**src/rtl/disp_frame_rd_ctrl_pkg.sv**
```systemverilog
// disp_frame_rd_ctrl_pkg: shared widths, tag bit positions and FSM encoding for the display read path
package disp_frame_rd_ctrl_pkg;
    localparam int DSIZE   = 34;
    localparam int SOF_BIT = 32;
    localparam int EOF_BIT = 33;
    typedef enum logic [4:0] {
        S_IDLE = 5'b00001,
        S_WAIT = 5'b00010,
        S_REQ  = 5'b00100,
        S_DATA = 5'b01000,
        S_FEND = 5'b10000
    } state_t;
endpackage

```
**src/rtl/disp_rd_addr_gen.sv**
```systemverilog
// disp_rd_addr_gen: frame word counter, burst address/length and first/last-word flags
module disp_rd_addr_gen #(
    parameter int FRAME_WORDS = 128000,
    parameter int BURST_LEN   = 32,
    parameter int ADDR_W      = 24,
    parameter int LEN_W       = 6
) (
    input  logic              clk,
    input  logic              rst_n,
    input  logic              clr,
    input  logic              inc,
    input  logic              sel,
    input  logic [ADDR_W-1:0] base_a,
    input  logic [ADDR_W-1:0] base_b,
    output logic [ADDR_W-1:0] addr,
    output logic [LEN_W-1:0]  len,
    output logic              first,
    output logic              last
);
    localparam int CNT_W = $clog2(FRAME_WORDS + 1);
    logic [CNT_W-1:0] word_cnt;
    logic [CNT_W-1:0] rem;
    always_ff @(posedge clk or negedge rst_n) begin
        if (!rst_n)
            word_cnt <= '0;
        else if (clr)
            word_cnt <= '0;
        else if (inc)
            word_cnt <= word_cnt + 1'b1;
    end
    // final burst shrinks to the words left so reads never pass base+FRAME_WORDS
    assign rem   = CNT_W'(FRAME_WORDS) - word_cnt;
    assign len   = (32'(rem) >= BURST_LEN) ? LEN_W'(BURST_LEN) : LEN_W'(rem);
    assign addr  = (sel ? base_b : base_a) + ADDR_W'(word_cnt);
    assign first = word_cnt == '0;
    assign last  = word_cnt == CNT_W'(FRAME_WORDS - 1);
endmodule

```
**src/rtl/disp_frame_rd_ctrl.sv**
```systemverilog
// disp_frame_rd_ctrl: paced burst reads of a ping-pong frame buffer into the display FIFO
module disp_frame_rd_ctrl
    import disp_frame_rd_ctrl_pkg::*;
#(
    parameter int FRAME_WORDS = 128000,
    parameter int BURST_LEN   = 32,
    parameter int ADDR_W      = 24,
    parameter int LEN_W       = 6
) (
    input  logic              clk,
    input  logic              rst_n,
    input  logic              enable,
    input  logic [ADDR_W-1:0] base_a,
    input  logic [ADDR_W-1:0] base_b,
    input  logic              wr_frame_done,
    input  logic              disp_fifo_rdy,
    output logic              mem_rd_req,
    output logic [ADDR_W-1:0] mem_rd_addr,
    output logic [LEN_W-1:0]  mem_rd_len,
    input  logic              mem_rd_ack,
    input  logic              mem_rd_vld,
    input  logic [31:0]       mem_rd_data,
    output logic              burst_vld,
    output logic [DSIZE-1:0]  burst_rd_data,
    output logic              rd_buf_sel,
    output logic              frame_active,
    output logic              proto_err
);
    state_t            state;
    logic              swap_pend;
    logic [LEN_W-1:0]  beat_cnt;
    logic [ADDR_W-1:0] nxt_addr;
    logic [LEN_W-1:0]  nxt_len;
    logic              first, last, inc, apply, last_beat;

    assign inc       = (state == S_DATA) && mem_rd_vld;
    assign apply     = ((state == S_IDLE) && enable) || (state == S_FEND);
    assign last_beat = beat_cnt == mem_rd_len - 1'b1;

    disp_rd_addr_gen #(
        .FRAME_WORDS(FRAME_WORDS), .BURST_LEN(BURST_LEN), .ADDR_W(ADDR_W), .LEN_W(LEN_W)
    ) u_addr (
        .clk(clk), .rst_n(rst_n), .clr(apply), .inc(inc), .sel(rd_buf_sel),
        .base_a(base_a), .base_b(base_b), .addr(nxt_addr), .len(nxt_len),
        .first(first), .last(last)
    );

    always_ff @(posedge clk or negedge rst_n) begin
        if (!rst_n) begin
            state         <= S_IDLE;
            mem_rd_req    <= 1'b0;
            mem_rd_addr   <= '0;
            mem_rd_len    <= '0;
            burst_vld     <= 1'b0;
            burst_rd_data <= '0;
            rd_buf_sel    <= 1'b0;
            frame_active  <= 1'b0;
            proto_err     <= 1'b0;
            swap_pend     <= 1'b0;
            beat_cnt      <= '0;
        end else begin
            burst_vld <= inc;
            // a done pulse landing on the boundary cycle is applied and also kept pending
            swap_pend <= apply ? wr_frame_done : (swap_pend | wr_frame_done);
            if (apply && (swap_pend || wr_frame_done))
                rd_buf_sel <= ~rd_buf_sel;
            if (mem_rd_vld && (state != S_DATA))
                proto_err <= 1'b1;
            case (state)
                S_IDLE: if (enable) state <= S_WAIT;
                S_WAIT: begin
                    if (!enable) begin
                        state        <= S_IDLE;
                        frame_active <= 1'b0;
                    end else if (disp_fifo_rdy) begin
                        mem_rd_addr  <= nxt_addr;
                        mem_rd_len   <= nxt_len;
                        mem_rd_req   <= 1'b1;
                        frame_active <= 1'b1;
                        state        <= S_REQ;
                    end
                end
                S_REQ: begin
                    if (mem_rd_ack) begin
                        mem_rd_req <= 1'b0;
                        beat_cnt   <= '0;
                        state      <= S_DATA;
                    end
                end
                S_DATA: begin
                    if (mem_rd_vld) begin
                        burst_rd_data <= {last, first, mem_rd_data};
                        beat_cnt      <= beat_cnt + 1'b1;
                        if (last_beat) begin
                            state <= last ? S_FEND : (enable ? S_WAIT : S_IDLE);
                            if (!last && !enable)
                                frame_active <= 1'b0;
                        end
                    end
                end
                S_FEND: begin
                    frame_active <= 1'b0;
                    state        <= enable ? S_WAIT : S_IDLE;
                end
                default: state <= S_IDLE;
            endcase
        end
    end
endmodule

```
**config.mk**
```make
export PLATFORM = ihp-sg13g2
export DESIGN_NAME = disp_frame_rd_ctrl
export DESIGN_NICKNAME = d
export VERILOG_FILES = /design/src/rtl/disp_frame_rd_ctrl_pkg.sv /design/src/rtl/disp_rd_addr_gen.sv /design/src/rtl/disp_frame_rd_ctrl.sv
export SDC_FILE = /design/constraint.sdc
export NUM_CORES = 1
export LEC_CHECK = 0
export ABC_AREA = 1
export BUFFER_PORTS_ARGS = -buffer_cell sg13g2_buf_2
export CORE_MARGIN = 24
export CORE_UTILIZATION = 49
export DETAILED_ROUTE_END_ITERATION = 7
export PLACE_DENSITY = 0.78
export SLEW_MARGIN = 20
export SYNTH_ARGS = -nofsm -noshare
export SYNTH_HDL_FRONTEND = slang
export SYNTH_SLANG_ARGS = --single-unit
```
**constraint.sdc**
```tcl
create_clock -name clk -period 2.25 [get_ports clk]
set_clock_uncertainty 0.2 [all_clocks]
set_input_delay 0.1125 -clock clk [delete_from_list [all_inputs] [get_ports clk]]
set_output_delay 0.1125 -clock clk [all_outputs]
set_load 0.01 [all_outputs]
```
# Yosys cells after proc, flatten, opt, wreduce, memory -nomap -nowiden
# Index checks and enable logic that the tools add are counted.
# totals
reg_bits	98
latch_bits	0
mem_bits_rw	0
mem_bits_ro	0
inputBits	87
output_inout_bits	69
wordCells	82
memories	0
# classes
n_addsub	5
n_mul	0
div	0
n_lt_le_gt_ge	1
eq_ne	16
shifts	0
muxes	26
n_bitwise	2
reduce_logical	20
# op_table
op	count
5-bit two-way mux	7
17-bit two-way mux	2
5-bit case mux with 5 select lines	1
24-bit by 17-bit adder with 24-bit output	1
24-bit two-way mux	1
6-bit two-way mux	3
17-bit by 1-bit adder with 17-bit output (second input constant)	1
17-bit == test (second input constant)	1
17-bit by 6-bit greater-or-equal comparator with 1-bit output (second input constant)	1
17-bit logical NOT	1
17-bit subtractor (first input constant)	1
2-bit inequality test (second input constant)	6
6-bit case mux with 2 select lines	1
5-bit AND reduction	2
1-bit two-way mux	8
6-bit by 1-bit adder with 6-bit output (second input constant)	1
6-bit == test	1
3-bit AND reduction	2
2-bit nonzero test	3
6-bit by 1-bit subtractor with 6-bit output (second input constant)	1
5-bit by 1-bit == test with 1-bit output (second input constant)	1
5-bit by 2-bit == test with 1-bit output (second input constant)	1
5-bit by 3-bit == test with 1-bit output (second input constant)	1
5-bit by 4-bit == test with 1-bit output (second input constant)	1
other kinds (15)	21

# Depth between registers and ports, before layout
# logic_depth
ltp_word	7
mapped_depth	24
ltp_nobuf	23

# Cells and area by module
# Synthesis repeated with hierarchy kept, for this count alone.
# unflattened
hier_cells	601
area_unflattened_um2	9895.7
# by_module_without_submodules
module	n_inst	cells_per_inst	area_per_inst_um2	seq_area_each_um2
disp_frame_rd_ctrl	1	272	6281.5	3968.1
disp_rd_addr_gen	1	329	3614.3	832.8

# Least setup slack after synthesis
# Ideal clock, no wire load.
# synth_timing
kind	register to register
start	reg rd_buf_sel
end	reg mem_rd_addr[16]
setup_time_ns	0.126
arrival_time_ns	1.818
required_time_ns	1.924
path_slack_ns	0.106
path_stages_with_launch	24
n_path_buf	1
period_less_slack_ns	2.144
path_cell_list	dfrbpq_1 -> buf_16 -> nor2_2 -> nor3_2 -> a21oi_2 -> nand2_2 -> nand3_1 -> nand2_2 -> nand2_2 -> nand2_2 -> nand3_1 -> nand2_2 -> nand3_1 -> nand2_2 -> nand3_1 -> nand2_2 -> nand3_1 -> nand2_2 -> nand2_1 -> nor2_2 -> nand2_1 -> nand2_1 -> xnor2_1 -> a21oi_1
# synth_via
elab_chain_len	2
# synth_rtl
element	line_no	text
start: declaration	disp_frame_rd_ctrl.sv:25	output logic rd_buf_sel,
start signal: assignment	disp_frame_rd_ctrl.sv:66	rd_buf_sel <= ~rd_buf_sel;
24-bit two-way mux	disp_rd_addr_gen.sv:34	assign addr = (sel ? base_b : base_a) + ADDR_W'(word_cnt);
24-bit by 17-bit adder with 24-bit output	disp_rd_addr_gen.sv:34	
end signal: assignment	disp_frame_rd_ctrl.sv:76	mem_rd_addr <= nxt_addr;
end: declaration	disp_frame_rd_ctrl.sv:18	output logic [ADDR_W-1:0] mem_rd_addr,
# Every way passes these cells.
# A chain may end at the register's enable or synchronous reset.

# Worst setup path after layout
# layout_timing
start	reg rd_buf_sel
end	reg mem_rd_addr[22]
# Same word-level chain as after synthesis.

==> summary.txt <==
Status - complete, but fails checks
Failing checks - fanout limit, setup timing
Vias in the first global route - 5541
Critical path data arrival time - 2370 ps
Worst-Margin Slew - 331 ps
Post-DR wirelength/cell - 25.7 µm
Crit Path Max Fanout - 7
Overall Power - 0.00651 W
Routed Antenna Nets - 0
VDD IR max - 0.0175 V
Critical hold path startpoint - base_a[19]
Relative slew slack - 86.8%
Die ar. - 35900 µm²
Dominant cells by area after synthesis - dfrbpq_1, mux2_1, nand2_1
Leakage - 469 nW
Count leader, synth - dfrbpq_1
Hold WS - 38.3 ps
Multi-input logic area - 4430 µm²
Largest net degree at the start of global routing - 17
Num tapcells - 0
Max-fanout violation count - 1
Port buffer count - 155
Ys Warns - 1
CTS tree - built
Clock transition at path regs - 30 ps
CTS root buf - buf_8
Placed instance area - 11400 µm²
Worst r2r src - rd_buf_sel
Critical Path Source Type - flop
Net count, final - 1035
Metal3 wire len - 10.5 mm
Ports - 156
Die height - 189 µm
WL final - 24.7 mm
Clk Latency, worst-skew pair - 300 ps
Fmax - 416 MHz
Reg2Reg Depth - 24
Leading cell types by count after synthesis - dfrbpq_1, nand2_1, inv_1, nor2_1, mux2_1
Utilization after layout - 71.0%
Placed Instances - 810
Total track usage - 9.16%
CP required - 2220 ps
Top_reg_cell synth - dfrbpq_1
Min Clock Period, post-route - 2400 ps
Via count - 5508
Pins over their slew limit - 0
Syn nets - 713
RSZ-0062 raised after global routing - yes
Antenna fix cells - 0
H-Tree Depth - 4
Hold crit path type - input port to flop
Core area - 19200 µm²
PwrDens - 478 nW/µm²
First-pass GRT wire length - 37.9 mm
Min-Delay Endpoint - mem_rd_addr[19]
Post-detail-place hpwl - 18.2 mm
Post-Synthesis Cells - 626
Area grow syn2layout - 39.1%
Hold Path Depth - 6
Crit path capture type - flop
# rows - 36
Reg area - 4810 µm²
CTS sink cnt - 98
Mapped cell area - 9800 µm²
Final Cell Area - 13600 µm²
Wl on Metal2 - 13.0 mm
Via density - 5.74
Seq cells post-synth - 98
Fillers - 825
Setup WS post-layout - -153 ps
Number of CTS-inserted buffers - 17
Non-filler cells, final - 960
Die width - 189 µm
Fin crit share - 107%
DRT iter0 DRCs - 289
Initial core utilization - 51.0%
Clock Path Buffers - 2
DRT Pass-1 Iters - 5
Leading area contributor after synthesis - dfrbpq_1
Setup violations, final - 13
Critical path class - flop to flop
R2r setup slk - -150 ps
Avg Synthesized Cell Area - 15.6 µm²
Capture point of the worst reg-to-reg path - mem_rd_addr[22]
Max-Cap Viols - 0
Fin. Hold Viols - 0
Metal4 wire length - 1.17 mm
Final GP Congestion - 0.596
Seq/Total Area, Yosys - 49.0%
Layout cell share with drive strength beyond 1 - 24.3%
Drc violations - 0
Post-synth cell types - 33
Global route overflow - 0
Initial antenna violation count - 0
Top-area cell type share of the netlist area - 49.0%
## kinds of logic (layout without fill, tap and decap cells)
family,count (synthesis),in the layout,synth area share (%)
and+or+nand+nor,289,289,25.0
DFF,98,98,49.0
buffers and inverters,91,425,6.46
AOI/OAI and AO/OA,81,81,7.83
muxes,47,47,8.71
xor gates and xnor gates,20,20,2.96
## registers in the layout, indices dropped and copies added, names as in the netlist
register / cells
rd_buf_sel: 1
proto_err: 1
mem_rd_req: 1
mem_rd_len: 6
state: 5
mem_rd_addr: 24
frame_active: 1
swap_pend: 1
burst_rd_data: 34
u_addr.word_cnt: 17
beat_cnt: 6
burst_vld: 1
## power by group
part	total (W)	switching, W	internal, W
registers	0.00321	0.000182	0.00303
clock network	0.00161	0.000532	0.00108
logic	0.00168	0.000845	0.000840
total	0.00651	0.00156	0.00496
## final cells by class
class / instances / share of cell area [%]
clock inverter: 14 / 0.559
clock buffer: 17 / 5.50
inverter: 73 / 3.30
multi-input combinational: 437 / 32.5
timing repair buffer: 321 / 22.9
sequential: 98 / 35.3
## per-layer routing
layer | vias up | global-route usage (%) | part of all wire (%)
Metal3 | 189 | 13.7 | 42
Metal4 | 2 | 0.567 | 4.7
Metal5 | - | 0 | 0.10
Metal1 | 2793 | - | -
Metal2 | 2524 | 23.6 | 53
## worst max-delay path, cell delays in order, from the launching register on
cell and delay, ps:
dfrbpq_2 200, buf_16 90, inv_16 30, nor2_2 30
nor3_2 110, a21oi_2 100, nand2_2 60, nand3_1 120
nand2_2 70, nand2_2 60, nand2_2 40, nand3_1 110
nand2_2 50, nand3_1 100, nand2_2 60, nand3_1 140
nand2_2 60, nand3_1 110, nand2_2 50, nand3_1 90
nand2_2 100, nand3_1 130, buf_1 100, nand3_1 40
o21ai_1 50
## cells in the final DEF (no fill, tap or decap), types with 2 or more instances in the layout
| master | instances |
|---|---|
| buf_2 | 162 |
| buf_1 | 108 |
| dfrbpq_1 | 94 |
| inv_1 | 81 |
| nand2_1 | 77 |
| nor2_1 | 53 |
| dlygate4sd3_1 | 50 |
| mux2_1 | 47 |
| o21ai_1 | 36 |
| a21oi_1 | 35 |
| nand2b_1 | 34 |
| nand3_1 | 32 |
| nor3_1 | 28 |
| nand2_2 | 22 |
| xnor2_1 | 18 |
| buf_16 | 17 |
| nor2_2 | 15 |
| and2_1 | 8 |
| nor4_1 | 7 |
| nand4_1 | 5 |
| a21o_1 | 4 |
| dfrbpq_2 | 4 |
| inv_2 | 3 |
| a21oi_2 | 3 |
| nor3_2 | 2 |
| or2_1 | 2 |
| xor2_1 | 2 |
| nand3b_1 | 2 |
| a221oi_1 | 2 |
## metrics by stage
stage	setup WS (ps)	setup TNS, ps
floorplan	106	0
global placement	36.8	0
detailed placement	-30.1	-206
CTS	-12.5	-19.4
global route	-345	-4030
finish	-153	-1340
## how the worst max path moves through the flow
stage	from	to	slack, ps	depth (start not counted)
6_report	rd_buf_sel	mem_rd_addr[22]	-150	24
5_1_grt	rd_buf_sel	mem_rd_addr[22]	-340	21
4_1_cts	rd_buf_sel	mem_rd_addr[19]	-10	24
3_5_place_dp	state[0]	u_addr.word_cnt[16]	-30	20
3_3_place_gp	state[0]	u_addr.word_cnt[16]	40	20
2_1_floorplan	rd_buf_sel	mem_rd_addr[16]	110	23
## repair_timing
| action | 4_1_cts | 5_1_grt |
|---|---|---|
| setup buffers | 58 | 26 |
| setup endpoints to repair | 10 | 24 |
| pin swaps | 11 | 22 |
| gates resized for setup | 6 | 26 |
| hold endpoints to repair | 50 | 0 |
| hold buffers | 50 | 0 |
No activity file was read; power rests on OpenSTA's default activity.
